[src/rtl/signed_divider_pkg.sv]
// Shared types and constants for the sequential signed divider.
// The optional divide-by-zero shortcut is enabled by SIGNED_DIVIDER_DIV_ZERO_DETECT_EN.
package signed_divider_pkg;

  localparam int unsigned DEFAULT_WIDTH = 8;
  localparam int unsigned DEFAULT_CNT_W = $clog2(DEFAULT_WIDTH);

  typedef enum logic [1:0] {
    S_IDLE = 2'd0,
    S_RUN  = 2'd1,
    S_DONE = 2'd2
  } state_t;

endpackage

[src/rtl/signed_divider_if.sv]
// Level-sensitive en/ready handshake and operand/result bus of the signed divider.
interface signed_divider_if
  import signed_divider_pkg::*;
#(
  parameter int unsigned WIDTH = DEFAULT_WIDTH
);

  logic             en;
  logic [WIDTH-1:0] A;
  logic [WIDTH-1:0] B;
  logic [WIDTH-1:0] Quotient;
  logic [WIDTH-1:0] Remainder;
  logic             ready;
  logic             div_by_zero;

  modport master (
    output en, A, B,
    input  Quotient, Remainder, ready, div_by_zero
  );

  modport slave (
    input  en, A, B,
    output Quotient, Remainder, ready, div_by_zero
  );

endinterface

[src/rtl/signed_divider_div_step.sv]
// One restoring shift-subtract step on magnitudes: shift {rem,q} left, try rem - magB.
module restoring_div_step
  import signed_divider_pkg::*;
#(
  parameter int unsigned WIDTH = DEFAULT_WIDTH
) (
  input  logic [WIDTH-1:0] i_rem,
  input  logic [WIDTH-1:0] i_q,
  input  logic [WIDTH-1:0] i_magb,
  output logic [WIDTH-1:0] o_rem,
  output logic [WIDTH-1:0] o_q
);

  logic [WIDTH:0] w_rem_sh;
  logic [WIDTH:0] w_trial;

  // The restored remainder is always below magB, so WIDTH bits hold it between steps.
  assign w_rem_sh = {i_rem, i_q[WIDTH-1]};
  assign w_trial  = w_rem_sh - {1'b0, i_magb};
  assign o_rem    = w_trial[WIDTH] ? w_rem_sh[WIDTH-1:0] : w_trial[WIDTH-1:0];
  assign o_q      = {i_q[WIDTH-2:0], ~w_trial[WIDTH]};

endmodule

[src/rtl/signed_divider.sv]
// Sequential truncating signed divider, one quotient bit per clock.
// SIGNED_DIVIDER_DIV_ZERO_DETECT_EN: B==0 completes in one edge with div_by_zero set.
module signed_divider
  import signed_divider_pkg::*;
#(
  parameter int unsigned WIDTH = DEFAULT_WIDTH
) (
  input logic            clk,
  input logic            reset,
  signed_divider_if.slave bus
);

  localparam int unsigned     CNT_W = $clog2(WIDTH);
  localparam logic [CNT_W-1:0] LAST = CNT_W'(WIDTH - 1);

  state_t           r_state, w_state_nxt;
  logic             r_sa, w_sa_nxt;
  logic             r_sb, w_sb_nxt;
  logic [WIDTH-1:0] r_magb, w_magb_nxt;
  logic [WIDTH-1:0] r_rem, w_rem_nxt;
  logic [WIDTH-1:0] r_q, w_q_nxt;
  logic [CNT_W-1:0] r_cnt, w_cnt_nxt;
  logic [WIDTH-1:0] r_quot, w_quot_nxt;
  logic [WIDTH-1:0] r_remout, w_remout_nxt;
  logic             r_ready, w_ready_nxt;
`ifdef SIGNED_DIVIDER_DIV_ZERO_DETECT_EN
  logic             r_dbz, w_dbz_nxt;
`endif

  logic [WIDTH-1:0] w_maga;
  logic [WIDTH-1:0] w_magb;
  logic [WIDTH-1:0] w_step_rem;
  logic [WIDTH-1:0] w_step_q;

  // |-2^(WIDTH-1)| wraps to itself, which is the correct unsigned magnitude.
  assign w_maga = bus.A[WIDTH-1] ? -bus.A : bus.A;
  assign w_magb = bus.B[WIDTH-1] ? -bus.B : bus.B;

  restoring_div_step #(.WIDTH(WIDTH)) u_step (
    .i_rem  (r_rem),
    .i_q    (r_q),
    .i_magb (r_magb),
    .o_rem  (w_step_rem),
    .o_q    (w_step_q)
  );

  always_comb begin
    w_state_nxt  = r_state;
    w_sa_nxt     = r_sa;
    w_sb_nxt     = r_sb;
    w_magb_nxt   = r_magb;
    w_rem_nxt    = r_rem;
    w_q_nxt      = r_q;
    w_cnt_nxt    = r_cnt;
    w_quot_nxt   = r_quot;
    w_remout_nxt = r_remout;
    w_ready_nxt  = r_ready;
`ifdef SIGNED_DIVIDER_DIV_ZERO_DETECT_EN
    w_dbz_nxt    = r_dbz;
`endif
    unique case (r_state)
      S_IDLE: begin
        w_ready_nxt = 1'b0;
`ifdef SIGNED_DIVIDER_DIV_ZERO_DETECT_EN
        w_dbz_nxt   = 1'b0;
`endif
        if (bus.en) begin
          w_sa_nxt    = bus.A[WIDTH-1];
          w_sb_nxt    = bus.B[WIDTH-1];
          w_magb_nxt  = w_magb;
          w_rem_nxt   = '0;
          w_q_nxt     = w_maga;
          w_cnt_nxt   = '0;
          w_state_nxt = S_RUN;
`ifdef SIGNED_DIVIDER_DIV_ZERO_DETECT_EN
          if (bus.B == '0) begin
            w_quot_nxt   = '0;
            w_remout_nxt = bus.A;
            w_dbz_nxt    = 1'b1;
            w_ready_nxt  = 1'b1;
            w_state_nxt  = S_DONE;
          end
`endif
        end
      end
      S_RUN: begin
        // Dropping en aborts; the partial result is discarded, outputs keep the old result.
        if (!bus.en) begin
          w_state_nxt = S_IDLE;
        end else begin
          w_rem_nxt = w_step_rem;
          w_q_nxt   = w_step_q;
          w_cnt_nxt = r_cnt + CNT_W'(1);
          if (r_cnt == LAST) begin
            w_quot_nxt   = (r_sa ^ r_sb) ? -w_step_q : w_step_q;
            w_remout_nxt = r_sa ? -w_step_rem : w_step_rem;
            w_ready_nxt  = 1'b1;
            w_state_nxt  = S_DONE;
          end
        end
      end
      S_DONE: begin
        if (!bus.en) begin
          w_ready_nxt = 1'b0;
`ifdef SIGNED_DIVIDER_DIV_ZERO_DETECT_EN
          w_dbz_nxt   = 1'b0;
`endif
          w_state_nxt = S_IDLE;
        end
      end
      default: w_state_nxt = S_IDLE;
    endcase
  end

  always_ff @(posedge clk or posedge reset) begin
    if (reset) begin
      r_state  <= S_IDLE;
      r_sa     <= 1'b0;
      r_sb     <= 1'b0;
      r_magb   <= '0;
      r_rem    <= '0;
      r_q      <= '0;
      r_cnt    <= '0;
      r_quot   <= '0;
      r_remout <= '0;
      r_ready  <= 1'b0;
`ifdef SIGNED_DIVIDER_DIV_ZERO_DETECT_EN
      r_dbz    <= 1'b0;
`endif
    end else begin
      r_state  <= w_state_nxt;
      r_sa     <= w_sa_nxt;
      r_sb     <= w_sb_nxt;
      r_magb   <= w_magb_nxt;
      r_rem    <= w_rem_nxt;
      r_q      <= w_q_nxt;
      r_cnt    <= w_cnt_nxt;
      r_quot   <= w_quot_nxt;
      r_remout <= w_remout_nxt;
      r_ready  <= w_ready_nxt;
`ifdef SIGNED_DIVIDER_DIV_ZERO_DETECT_EN
      r_dbz    <= w_dbz_nxt;
`endif
    end
  end

  assign bus.Quotient  = r_quot;
  assign bus.Remainder = r_remout;
  assign bus.ready     = r_ready;
`ifdef SIGNED_DIVIDER_DIV_ZERO_DETECT_EN
  assign bus.div_by_zero = r_dbz;
`else
  assign bus.div_by_zero = 1'b0;
`endif

endmodule

[src/flat_wrapper.sv]
// flat-port wrapper written by rule: the top's interface ports become plain ports
module signed_divider_flat import signed_divider_pkg::*;
#(
  parameter int unsigned WIDTH = DEFAULT_WIDTH
)
  (clk, reset, bus_en, bus_A, bus_B, bus_Quotient, bus_Remainder, bus_ready, bus_div_by_zero);
  signed_divider_if #(.WIDTH(WIDTH)) bus_i ();
  input logic clk;
  input logic reset;
  input wire logic [$bits(bus_i.en)-1:0] bus_en;
  input wire logic [$bits(bus_i.A)-1:0] bus_A;
  input wire logic [$bits(bus_i.B)-1:0] bus_B;
  output wire logic [$bits(bus_i.Quotient)-1:0] bus_Quotient;
  output wire logic [$bits(bus_i.Remainder)-1:0] bus_Remainder;
  output wire logic [$bits(bus_i.ready)-1:0] bus_ready;
  output wire logic [$bits(bus_i.div_by_zero)-1:0] bus_div_by_zero;
  assign bus_i.en = bus_en;
  assign bus_i.A = bus_A;
  assign bus_i.B = bus_B;
  assign bus_Quotient = bus_i.Quotient;
  assign bus_Remainder = bus_i.Remainder;
  assign bus_ready = bus_i.ready;
  assign bus_div_by_zero = bus_i.div_by_zero;
  signed_divider #(.WIDTH(WIDTH)) u_core (.clk(clk), .reset(reset), .bus(bus_i));
endmodule
[config.mk]
export PLATFORM = asap7
export DESIGN_NAME = signed_divider_flat
export DESIGN_NICKNAME = d
export VERILOG_FILES = /design/src/rtl/signed_divider_pkg.sv /design/src/rtl/signed_divider_if.sv /design/src/rtl/signed_divider_div_step.sv /design/src/rtl/signed_divider.sv /design/src/flat_wrapper.sv
export SDC_FILE = /design/constraint.sdc
export NUM_CORES = 1
export LEC_CHECK = 0
export BUFFER_PORTS_ARGS = -buffer_cell BUFx2_ASAP7_75t_R
export CORE_MARGIN = 1
export CORE_UTILIZATION = 40
export CORNER = WC
export DETAILED_ROUTE_END_ITERATION = 7
export GPL_TIMING_DRIVEN = 0
export PLACE_DENSITY = 0.71
export SLEW_MARGIN = 40
export SYNTH_ARGS = -nofsm -noshare
export SYNTH_HDL_FRONTEND = slang
export SYNTH_SLANG_ARGS = --single-unit
[constraint.sdc]
# times in ps, capacitances in fF
create_clock -name clk -period 780 [get_ports clk]
set_clock_uncertainty 5 [all_clocks]
set_input_delay 39 -clock clk [delete_from_list [all_inputs] [get_ports clk]]
set_output_delay 39 -clock clk [all_outputs]
set_load 5 [all_outputs]
# Yosys cells after proc, flatten, opt, wreduce, memory -nomap -nowiden
# Cells that the tools add are included.
# totals
reg_bits,48
output_inout_bits,18
input_bits,19
# classes
muxes,23
reduce_logical,8
eq_ne,8
add_sub_neg,6
bitwise_logic,2
# ops
operator,count
two-way mux 8 bit,9
negator 8 bit,4
case mux 8 bit (2 select lines),2
AND reduction 3 bit,3
subtractor 9 x 8 -> 9 bit,1
two-way mux 2 bit,4
two-way mux 3 bit,2
"!= test 2 bit, second input constant",3
case mux 2 bit (3 select lines),1
case mux 3 bit (2 select lines),1
AND reduction 4 bit,1
"adder 3 x 1 -> 3 bit, second input constant",1
"equality test 3 bit, second input constant",1
two-way mux 1 bit,3
"!= test 3 x 2 -> 1 bit, second input constant",1
case mux 1 bit (3 select lines),1
nonzero test 3 bit,1
"equality test 2 x 1 -> 1 bit, second input constant",1
"equality test 2 bit, second input constant",1
logical NOT 2 bit,1
"!= test 2 x 1 -> 1 bit, second input constant",1
AND reduction 2 bit,1
nonzero test 2 bit,1
inverter 1 bit,1
bitwise XOR 1 bit,1

# Logic depth before layout (Yosys ltp)
# Gate-level depths: netlist (run 1).
# logic_depth
ltp_word,4
mapped_depth,16
depth_no_buf,14

# Cells and area by module
# From an unflattened synthesis (run 1), not the netlist that was laid out.
# hier_totals
hier_cells,377
area_unflattened_um2,49.659
# modules_own_cells
module,seq_area_each_um2,cells_each,n_inst,area_per_inst_um2
signed_divider,18.196,298,1,41.320
restoring_div_step,0.000,79,1,8.340

# Least setup slack after synthesis (run 1)
# OpenSTA, ideal clock, no wires.
# synth_path
path_type,reg2reg
from,register u_core.r_q[7]
to,register u_core.r_remout[5] (netlist: u_core.bus.Remainder[5])
n_path_buf,3
setup_time_ps,10.6
arrival_ps,793.5
setup_slack_ps,-29.0
stages_incl_launch_ff,17
cell_sequence,DFFASRHQNx1 -> BUFx2 -> AND2x2 -> FAx1 -> INVx2 -> FAx1 -> XNOR2x1 -> NOR3x1 -> OA211x2 -> OR3x1 -> OR5x1 -> AND3x1 -> OA211x2 -> BUFx6f -> OR3x1 -> OA211x2 -> BUFx6f
# synth_between
elab_chain_cells,4
# synth_lines
item,line_no,rtl
from (decl),signed_divider.sv:21,"logic [WIDTH-1:0] r_q, w_q_nxt;"
from (signal assigned),signed_divider.sv:136,r_q <= w_q_nxt;
subtractor 9 x 8 -> 9 bit,signed_divider_div_step.sv:19,"assign w_trial = w_rem_sh - {1'b0, i_magb};"
two-way mux 8 bit *,signed_divider_div_step.sv:20,assign o_rem = w_trial[WIDTH] ? w_rem_sh[WIDTH-1:0] : w_trial[WIDTH-1:0];
negator 8 bit,signed_divider.sv:96,w_remout_nxt = r_sa ? -w_step_rem : w_step_rem;
two-way mux 8 bit *,signed_divider.sv:96,
to (signal assigned),signed_divider.sv:139,r_remout <= w_remout_nxt;
to (decl),signed_divider.sv:24,"logic [WIDTH-1:0] r_remout, w_remout_nxt;"
# Mark *: on every way between the ends. The rest lies on a longest branch, timed or not.
# A chain may end at the register's enable or synchronous reset.

# Final worst setup path (run 1)
# Same ends and word-level chain as after synthesis.

==> impl_metrics.json, run 1 <==
{
  "outcome": "complete, no violations",
  "drv_slew": 0,
  "ys_types": 43,
  "synthesis.area_um2": 51.7,
  "htree_num_levels": 2,
  "m2_length_um": 371,
  "detail_route.iter0.violations": 107,
  "yosys_warnings": 1,
  "routabilityCongestion": 0.563,
  "grtUsageTotal_pct": 6.80,
  "syn_to_final_growth_pct": 18.0,
  "die_w_um": 13.4,
  "dr_total_vias": 3593,
  "placedCellCount": 539,
  "finalHoldViolations": 0,
  "cts.sinks": 48,
  "min_period_over_period_pct": 96.7,
  "grt_pass1_wl_um": 1610,
  "finish.instance_area_um2": 60.9,
  "slew_headroom_pct": 61.5,
  "yosys_register_bits": 48,
  "io_buffers": 34,
  "grt_max_degree": 23,
  "cts_tree": "done",
  "path_clk_slew_ps": 43,
  "grt_pass1_vias": 3416,
  "endpoint_kind": "flop",
  "cts_made_buffers": 5,
  "dp_hpwl_um": 759,
  "io_pins": 37,
  "finalSetupTns_ps": 0,
  "cp.arrival_ps": 829,
  "cp_cell_sequence": "AND2x4 > FAx1 > INVx2 > FAx1 > XNOR2x1 > NOR3x1 > OA211x2 > OR3x1 > OR5x1 > AND3x1 > OA211x2 > OR3x1 > OA211x2",
  "hp-class": "input port to asynchronous set/reset pin",
  "setup_viol_count_final": 0,
  "avgSynthCellArea_um2": 0.138,
  "ys_seq_area_share_pct": 35.2,
  "cap_violations": 0,
  "ant_nets": 0,
  "slowest_stage": "DFFASRHQNx1",
  "drive_gt1_share_pct": 40.6,
  "insertion_delay_ps": 84,
  "coreArea_um2": 125,
  "path_class": "flop to flop",
  "path_common_cell": "OA211x2",
  "synthCells": 374,
  "dieHeight_um": 13.4,
  "nNetsFinal": 498,
  "num_rows": 41,
  "viasPerCell": 6.42,
  "post_layout_nonfiller_instances": 560,
  "ff2ff_path_depth": 13,
  "leakagePower_nw": 634,
  "initial_core_util_pct": 41.3,
  "rsz0062_at_grt": "no",
  "route.detailed.drc": 0,
  "wl_m3_um": 474,
  "ir_drop_mv": 1.62,
  "place_area_um2": 59.1,
  "fmax_ghz": 1.33,
  "p_per_area_nw_per_um2": 4330,
  "cp_slowest_stage_delay_ps": 110,
  "worstPathRequired_ps": 854,
  "dieArea_um2": 179,
  "hold_slack_ps": 6.41,
  "diodes": 0,
  "cts_root_buf": "BUFx4",
  "postRouteWirelength_um": 946,
  "grt_remaining_overflow": 0,
  "wire_per_inst_um": 1.69,
  "start_kind": "flop",
  "nFillCells": 621,
  "post-route-min-period_ps": 754,
  "cts_max_path_buffers": 2,
  "post-route-util_pct": 48.8,
  "worstPathMaxFanout": 5,
  "dr_wl_m4_um": 73,
  "dr.pass1.iters": 4,
  "worstMarginPinSlew_ps": 123
}
## routing by layer
layer  share of wire (%)  track usage (%)
M2                    39             16.4
M4                   7.7             1.16
M5                   2.9             1.95
M7                     0                0
M3                    50             13.7
M6                     0                0
## synth_stat cells
library cell | instances | area, um^2
AO32x1 | 2 | 0.233
XNOR2x2 | 23 | 3.69
AO21x1 | 36 | 3.15
OR2x4 | 2 | 0.233
BUFx6f | 7 | 1.02
OR4x1 | 3 | 0.306
OA22x2 | 1 | 0.146
XOR2x2 | 9 | 1.44
XNOR2x1 | 1 | 0.175
OAI22x1 | 5 | 0.729
FAx1 | 2 | 0.408
BUFx8 | 1 | 0.175
AO211x2 | 2 | 0.467
AOI22x1 | 1 | 0.146
AND5x1 | 1 | 0.117
NAND3x1 | 2 | 0.321
NAND2x1 | 31 | 2.71
BUFx2 | 13 | 0.948
TIELOx1 | 1 | 0.0437
AND4x1 | 2 | 0.204
INVx2 | 3 | 0.175
NOR3x1 | 3 | 0.481
OA211x2 | 12 | 1.40
AND2x2 | 24 | 2.10
INVx3 | 2 | 0.146
OR3x1 | 12 | 1.05
OAI21x1 | 13 | 1.52
OR2x2 | 5 | 0.437
AND3x1 | 9 | 0.787
MAJx2 | 3 | 0.394
OA21x2 | 25 | 2.55
AND4x2 | 2 | 0.233
AOI21x1 | 7 | 0.816
DFFASRHQNx1 | 48 | 18.2
AO221x1 | 5 | 0.729
AO22x1 | 5 | 0.656
INVx1 | 33 | 1.44
AOI211x1 | 3 | 0.525
BUFx3 | 1 | 0.0875
TIEHIx1 | 1 | 0.0437
NOR2x1 | 10 | 0.875
OR5x1 | 2 | 0.233
BUFx4f | 1 | 0.117
## area by class of cell
type / instances / area [um^2] / share of cell area, %
multi-input combinational: 263 / 29.3 / 48.1
sequential: 48 / 18.2 / 29.9
timing repair buffer: 53 / 4.18 / 6.87
tap: 82 / 2.39 / 3.92
tie: 49 / 2.14 / 3.52
buffer: 19 / 1.90 / 3.11
inverter: 38 / 1.81 / 2.97
clock buffer: 7 / 0.889 / 1.46
clock inverter: 1 / 0.117 / 0.191
## flip-flops by register name, summed over array words and instances (netlist names)
| signal | flops |
|---|---|
| u_core.bus.Quotient | 8 |
| u_core.bus.Remainder | 8 |
| u_core.r_magb | 8 |
| u_core.r_q | 8 |
| u_core.r_rem | 8 |
| u_core.r_cnt | 3 |
| u_core.r_state | 2 |
| u_core.bus.ready | 1 |
| u_core.r_sa | 1 |
| u_core.r_sb | 1 |
## power by group
part | total (mW) | internal [mW] | switching (mW)
clock | 0.0363 | 0.0175 | 0.0188
combinational | 0.148 | 0.0734 | 0.0740
sequential | 0.0798 | 0.0679 | 0.0118
total | 0.264 | 0.159 | 0.105
## cell families after synthesis
kind of cell | count (synthesis) | share of synthesized area [%]
buffers and inverters | 61 | 7.96
xor gates and xnor gates | 33 | 10.3
other | 2 | 0.169
DFF | 48 | 35.2
adders and majority gates | 5 | 1.55
AOI/OAI and AO/OA | 117 | 25.3
and+or+nand+nor | 108 | 19.5
## critical path, delay by kind of cell (launching register included)
kind,cells,cell delay [ps]
simple gates,6,273
compound gates,3,175
flops,1,110
fa+ha+maj,2,95
xor+xnor,1,62
buf+inv,1,28
## path summary, 6_finish.rpt
kind / from / endpoint / slack [ps]
worst max register to register: u_core.r_q[7] / u_core.bus.Remainder[5] / 26
max in group asynchronous: reset / u_core.r_magb[6] / 683
worst min-delay path: reset / u_core.bus.Quotient[0] / 6
worst min register to register: u_core.r_rem[4] / u_core.r_rem[4] / 91
min in group clk: bus_B[5] / u_core.r_magb[7] / 7
worst max-delay path: u_core.r_q[7] / u_core.bus.Remainder[5] / 26
## placed cells by master (no fill, tap or decap), types with 7 or more instances in the layout
cell,synthesis,layout
AOI21x1,7,7
NOR2x1,10,10
BUFx2,13,63
OR3x1,12,12
OAI21x1,13,13
AND2x2,24,23
DFFASRHQNx1,48,48
INVx1,33,32
OA211x2,12,12
AND3x1,9,9
XOR2x2,9,9
OA21x2,25,25
AO21x1,36,36
TIEHIx1,1,48
NAND2x1,31,31
XNOR2x2,23,23
## timing repair
item                                    in CTS  in global routing
setup buffers                                5                  4
pin swaps                                    9                 10
endpoints found under the hold margin       37                  0
endpoints found under the setup margin       3                  1
hold buffers                                 8                  0
resized for setup                            1                  0
## metrics by stage
step	worst slack, ps	power (mW)
after global routing	7.05	0.275
after detailed placement	-55.0	0.231
final	25.6	0.264
after CTS	10.1	0.265
after floorplan	-13.7	0.208
after global placement	-52.3	0.229
Note: power is estimated with default switching activity, not from simulation.
==> run 2: changes to the inputs <==
--- a/config.mk
+++ b/config.mk
@@ -12,6 +12,7 @@
 export DETAILED_ROUTE_END_ITERATION = 7
 export GPL_TIMING_DRIVEN = 0
 export PLACE_DENSITY = 0.71
+export REMOVE_ABC_BUFFERS = 1
 export SLEW_MARGIN = 40
 export SYNTH_ARGS = -nofsm -noshare
 export SYNTH_HDL_FRONTEND = slang
==> impl_metrics.json, run 2 (synthesis results as in run 1) <==
{
  "cts.sinks": 48,
  "ir_drop_mv": 1.87,
  "seqCellArea_um2": 18.2,
  "worstPathMaxFanout": 5,
  "dp_hpwl_um": 702,
  "insertion_delay_ps": 84,
  "worstReg2RegEnd": "u_core.bus.Remainder[5]",
  "nNetsFinal": 483,
  "dr_total_vias": 3570,
  "critPathTopFamily": "simple AND/OR/NAND/NOR gates",
  "r2r_start": "u_core.r_q[7]",
  "setup_viol_count_final": 0,
  "path_buf_inv": 1,
  "holdPathStages": 4,
  "min_period_over_period_pct": 96.7,
  "final_cell_mix": "BUFx2, DFFASRHQNx1, TIEHIx1",
  "grt_max_degree": 26,
  "endpoint_kind": "flop",
  "min_to": "u_core.r_magb[7]",
  "syn_to_final_growth_pct": 14.9,
  "cp_cell_sequence": "AND2x2 > FAx1 > INVx2 > FAx1 > XNOR2x1 > NOR3x1 > OA211x2 > OR3x1 > OR5x1 > AND3x1 > OA211x2 > OR3x1 > OA211x2",
  "path_common_cell": "OA211x2",
  "clock_power_share_pct": 14.1,
  "detail_route.iter0.violations": 52,
  "initial_core_util_pct": 41.3,
  "io_pins": 37,
  "routabilityCongestion": 0.562,
  "grtUsageTotal_pct": 6.23,
  "path_class": "flop to flop",
  "dr.pass1.iters": 4,
  "leakagePower_nw": 596,
  "ant_nets": 0,
  "nFillCells": 638,
  "cts_tree": "done",
  "finalSetupTns_ps": 0,
  "worstPathRequired_ps": 855,
  "die_w_um": 13.4,
  "diodes": 0,
  "fmax_ghz": 1.33,
  "finalHoldViolations": 0,
  "path_clk_slew_ps": 42,
  "comb_power_share_pct": 53.7,
  "layout_commonest_cell": "BUFx2",
  "place_ws_ps": -56.5,
  "switchingPower_uw": 103,
  "hold_start": "bus_B[5]",
  "p_per_area_nw_per_um2": 4340,
  "power.total_uw": 258,
  "drive_gt1_share_pct": 38.7,
  "cap_violations": 0,
  "cts_root_buf": "BUFx4",
  "p_int_uw": 154,
  "layout_setup_ws_ps": 25.8,
  "wire_per_inst_um": 1.64,
  "r2r_slack_ps": 26,
  "ff2ff_path_depth": 13,
  "worstMarginPinSlew_ps": 161,
  "drv_slew": 0,
  "cp.arrival_ps": 829,
  "grt_remaining_overflow": 0,
  "start_kind": "flop",
  "viasPerCell": 6.55,
  "grt_pass1_wl_um": 1480,
  "slew_headroom_pct": 49.6,
  "cp_slowest_stage_delay_ps": 104,
  "dieArea_um2": 179,
  "slowest_stage": "DFFASRHQNx1",
  "p_sw_share_pct": 40.0,
  "postRouteWirelength_um": 895,
  "cts_max_path_buffers": 2,
  "hp-class": "input port to flop",
  "io_buffers": 35,
  "power.share.sequential_pct": 32.2,
  "post-route-min-period_ps": 754,
  "coreArea_um2": 125,
  "cts_made_buffers": 5,
  "dieHeight_um": 13.4,
  "outcome": "complete, no violations",
  "grt_pass1_vias": 3263,
  "htree_num_levels": 2,
  "hold_slack_ps": 8.07,
  "multi_input_area_um2": 29.3,
  "route.detailed.drc": 0,
  "num_rows": 41
}
[run 2: how the worst max path moves through the flow]
stage	cells past startpoint	endpoint	from
finish	13	u_core.bus.Remainder[5]	u_core.r_q[7]
global route	14	u_core.bus.Remainder[5]	u_core.r_magb[0]
CTS	14	u_core.bus.Remainder[5]	u_core.r_magb[0]
detailed placement	13	u_core.bus.Remainder[5]	u_core.r_q[7]
global placement	13	u_core.bus.Remainder[5]	u_core.r_q[7]
floorplan	13	u_core.bus.Remainder[5]	u_core.r_q[7]
[run 2: timing repair]
item | in CTS | in global routing
hold buffers | 9 | 0
hold endpoints to repair | 21 | 0
resized for setup | 0 | 0
endpoints found under the setup margin | 4 | 3
pin swaps | 2 | 2
setup buffers | 5 | 2
[run 2: per-layer routing]
layer / GRT usage (%) / routed length, um / vias to the layer above / part of all wire, %
M7: 0 / 0 / - / 0
M3: 12.5 / 440 / 200 / 49
M1: - / - / 1393 / -
M6: 0 / 0 / 0 / 0
M2: 15.1 / 361 / 1953 / 40
M5: 1.53 / 22 / 0 / 2.5
M4: 1.30 / 70 / 24 / 7.8
[run 2: power by group through the flow]
stage,logic (mW),registers [mW],clock network [mW]
3_3_place_gp,0.133,0.0849,0
6_report,0.138,0.0829,0.0363
3_5_place_dp,0.135,0.0853,0
5_1_grt,0.145,0.0843,0.0383
4_1_cts,0.138,0.0829,0.0368
2_1_floorplan,0.115,0.0827,0
[run 2: worst register-to-register path, stage delays in order, from the launching register on]
cell         delay [ps]
DFFASRHQNx1         104
AND2x2               44
FAx1                 38
INVx2                26
FAx1                 55
XNOR2x1              57
NOR3x1               41
OA211x2              56
OR3x1                45
OR5x1                70
AND3x1               34
OA211x2              69
OR3x1                51
OA211x2              55
[run 2: per-stage QoR]
step	area (um^2)	std cells	util (%)
global route	59.4	545	47.5
global placement	56.3	515	45.1
finish	59.4	545	47.5
floorplan	51.4	398	-
detailed placement	57.0	519	45.6
CTS	59.0	541	47.2
[run 2: layout make-up]
| class | instances | share of cell area [%] |
|---|---|---|
| multi-input cells | 263 | 49.3 |
| clock buffers | 7 | 1.50 |
| well taps | 82 | 4.03 |
| repair buffers | 57 | 7.69 |
| clock inverters | 1 | 0.196 |
| inverters | 38 | 3.05 |
| tie cells | 49 | 3.61 |
| flip-flops and latches | 48 | 30.6 |
==> run 3: changes to the inputs <==
--- a/config.mk
+++ b/config.mk
@@ -5,6 +5,7 @@
 export SDC_FILE = /design/constraint.sdc
 export NUM_CORES = 1
 export LEC_CHECK = 0
+export ABC_AREA = 1
 export BUFFER_PORTS_ARGS = -buffer_cell BUFx2_ASAP7_75t_R
 export CORE_MARGIN = 1
 export CORE_UTILIZATION = 40
==> impl_metrics.json, run 3 <==
{
  "htree_num_levels": 2,
  "grt_max_degree": 25,
  "dr_wl_m4_um": 59,
  "ys_types": 33,
  "rsz0062_at_grt": "no",
  "routabilityCongestion": 0.567,
  "path_common_cell": "OAI21x1",
  "synthTopCellsByCount": "INVx1, DFFASRHQNx1, NOR2x1",
  "final_cell_mix": "INVx1, DFFASRHQNx1, TIEHIx1",
  "p_per_area_nw_per_um2": 7960,
  "avgSynthCellArea_um2": 0.131,
  "worstPathMaxFanout": 11,
  "yosys_register_bits": 48,
  "worstPathRequired_ps": 828,
  "holdPathStages": 3,
  "cp_slowest_stage_delay_ps": 125,
  "start_kind": "flop",
  "drv_slew": 0,
  "yosys_warnings": 1,
  "dp_hpwl_um": 668,
  "r2r_slack_ps": 43,
  "outcome": "complete, no violations",
  "ff2ff_path_depth": 14,
  "cts_tree": "done",
  "layout_commonest_cell": "INVx1",
  "wl_m3_um": 407,
  "route.detailed.drc": 0,
  "io_pins": 37,
  "r2r_start": "u_core.r_q[7]",
  "endpoint_kind": "flop",
  "wire_per_inst_um": 1.48,
  "grtUsageTotal_pct": 6.14,
  "finalHoldViolations": 0,
  "ys_seq_area_share_pct": 37.7,
  "cp.arrival_ps": 786,
  "synthesis.area_um2": 48.3,
  "cts_root_buf": "BUFx4",
  "diodes": 0,
  "dr.pass1.iters": 4,
  "detail_route.iter0.violations": 54,
  "initial_core_util_pct": 41.0,
  "syn_to_final_growth_pct": 17.2,
  "worstReg2RegEnd": "u_core.bus.Remainder[7]",
  "post_layout_nonfiller_instances": 541,
  "synthCells": 368,
  "nNetsFinal": 481,
  "cts_max_path_buffers": 2,
  "ant_nets": 0,
  "num_rows": 40,
  "min_to": "u_core.r_state[1]",
  "fmax_ghz": 1.36,
  "yosysTopAreaCellShare_pct": 37.7,
  "dieHeight_um": 13.0,
  "cts_setup_buffers": 0,
  "grt_pass1_vias": 3081,
  "finalSetupTns_ps": 0,
  "synth.area.top_cells": "DFFASRHQNx1, NOR2x1, AO21x1",
  "yosysMostFrequentCell": "INVx1",
  "grt_pass1_wl_um": 1370,
  "async_flop_share_pct": 100,
  "cap_violations": 0,
  "die_w_um": 13.0,
  "worstMarginPinSlew_ps": 166,
  "io_buffers": 35,
  "cp_cell_sequence": "INVx1 > NOR2x1 > FAx1 > OAI22x1 > OAI21x1 > NAND2x1 > AOI21x1 > NOR2x2 > NAND2x1 > AND2x2 > OAI21x1 > NAND3x1 > XOR2x2 > OAI21x1",
  "post-route-min-period_ps": 737,
  "hold_start": "bus_en",
  "coreArea_um2": 118,
  "postRouteWirelength_um": 801,
  "min_period_over_period_pct": 94.5,
  "dieArea_um2": 169,
  "hp-class": "input port to flop",
  "yosysTopAreaCell": "DFFASRHQNx1",
  "ir_drop_mv": 3.25,
  "viasPerCell": 5.90,
  "path_clk_slew_ps": 42,
  "m2_length_um": 313,
  "cts.sinks": 48,
  "synth-main-ff-cell": "DFFASRHQNx1",
  "path_class": "flop to flop",
  "cts_made_buffers": 5,
  "insertion_delay_ps": 85,
  "dr_total_vias": 3192,
  "setup_viol_count_final": 0,
  "placedCellCount": 522,
  "slew_headroom_pct": 48.0,
  "slowest_stage": "DFFASRHQNx1",
  "grt_remaining_overflow": 0,
  "drive_gt1_share_pct": 24.7,
  "leakagePower_nw": 474
}
[run 3: routing by layer]
layer / GRT usage, % / share of wire [%] / vias to the layer above
M2: 14.6 / 39 / 1746
M4: 1.41 / 7.4 / 21
M7: 0 / 0 / -
M6: 0 / 0 / 0
M5: 1.48 / 2.6 / 0
M1: - / - / 1302
M3: 12.5 / 51 / 123
[run 3: final cells by class]
| class | count | area (um^2) |
|---|---|---|
| sequential | 48 | 18.2 |
| inverter | 70 | 3.13 |
| clock inverter | 2 | 0.175 |
| tie | 49 | 2.14 |
| timing repair buffer | 50 | 3.97 |
| multi-input combinational | 236 | 26.0 |
| clock buffer | 6 | 0.685 |
| fill | 595 | 61.2 |
| tap | 80 | 2.33 |
[run 3: cell families (layout without fill, tap and decap cells)]
family / Yosys count / count (layout) / share of synthesized area [%]
simple gates: 97 / 97 / 18.6
fa+ha+maj: 2 / 2 / 0.846
xor+xnor: 28 / 28 / 9.42
compound gates: 109 / 109 / 24.9
other cells: 2 / 49 / 0.181
flops: 48 / 48 / 37.7
buf+inv: 82 / 128 / 8.37
[run 3: worst max-delay path, delay by kind of cell (launching register included)]
| kind | cells | cell delay, ps |
|---|---|---|
| xor+xnor | 1 | 46 |
| fa+ha+maj | 1 | 63 |
| flops | 1 | 125 |
| compound gates | 5 | 175 |
| buf+inv | 1 | 29 |
| simple gates | 6 | 259 |
[run 3: through the flow]
step / hold WS (ps) / setup slack (ps) / area (um^2) / utilization (%) / power (mW)
2_1_floorplan: 43.9 / 100 / 49.4 / - / 0.381
3_3_place_gp: 75.6 / 55.3 / 54.3 / 46.1 / 0.415
3_5_place_dp: 53.8 / 45.8 / 54.9 / 46.6 / 0.421
4_1_cts: 2.73 / 42.0 / 56.6 / 48.0 / 0.453
5_1_grt: 3.36 / 11.5 / 56.6 / 48.0 / 0.471
6_report: 3.53 / 42.7 / 56.6 / 48.0 / 0.450
[run 3: how the worst max path moves through the flow]
stage	slack, ps	end	start	depth (start not counted)
CTS	42	u_core.bus.Remainder[7]	u_core.r_q[7]	14
finish	43	u_core.bus.Remainder[7]	u_core.r_q[7]	14
global placement	55	u_core.bus.Remainder[7]	u_core.r_q[7]	14
global route	12	u_core.bus.Remainder[7]	u_core.r_q[7]	14
floorplan	100	u_core.bus.Remainder[7]	u_core.r_q[7]	14
detailed placement	46	u_core.bus.Remainder[7]	u_core.r_q[7]	14
[run 3: power by group]
group	internal (mW)	leakage, nW	switching [mW]
Sequential	0.0873	114	0.0245
Combinational	0.140	346	0.166
Clock	0.0135	14.4	0.0190
[run 3: timing repair]
| action | 4_1_cts | 5_1_grt |
|---|---|---|
| hold buffers | 11 | 0 |
| hold endpoints to repair | 26 | 0 |
| resized for setup | 0 | 0 |
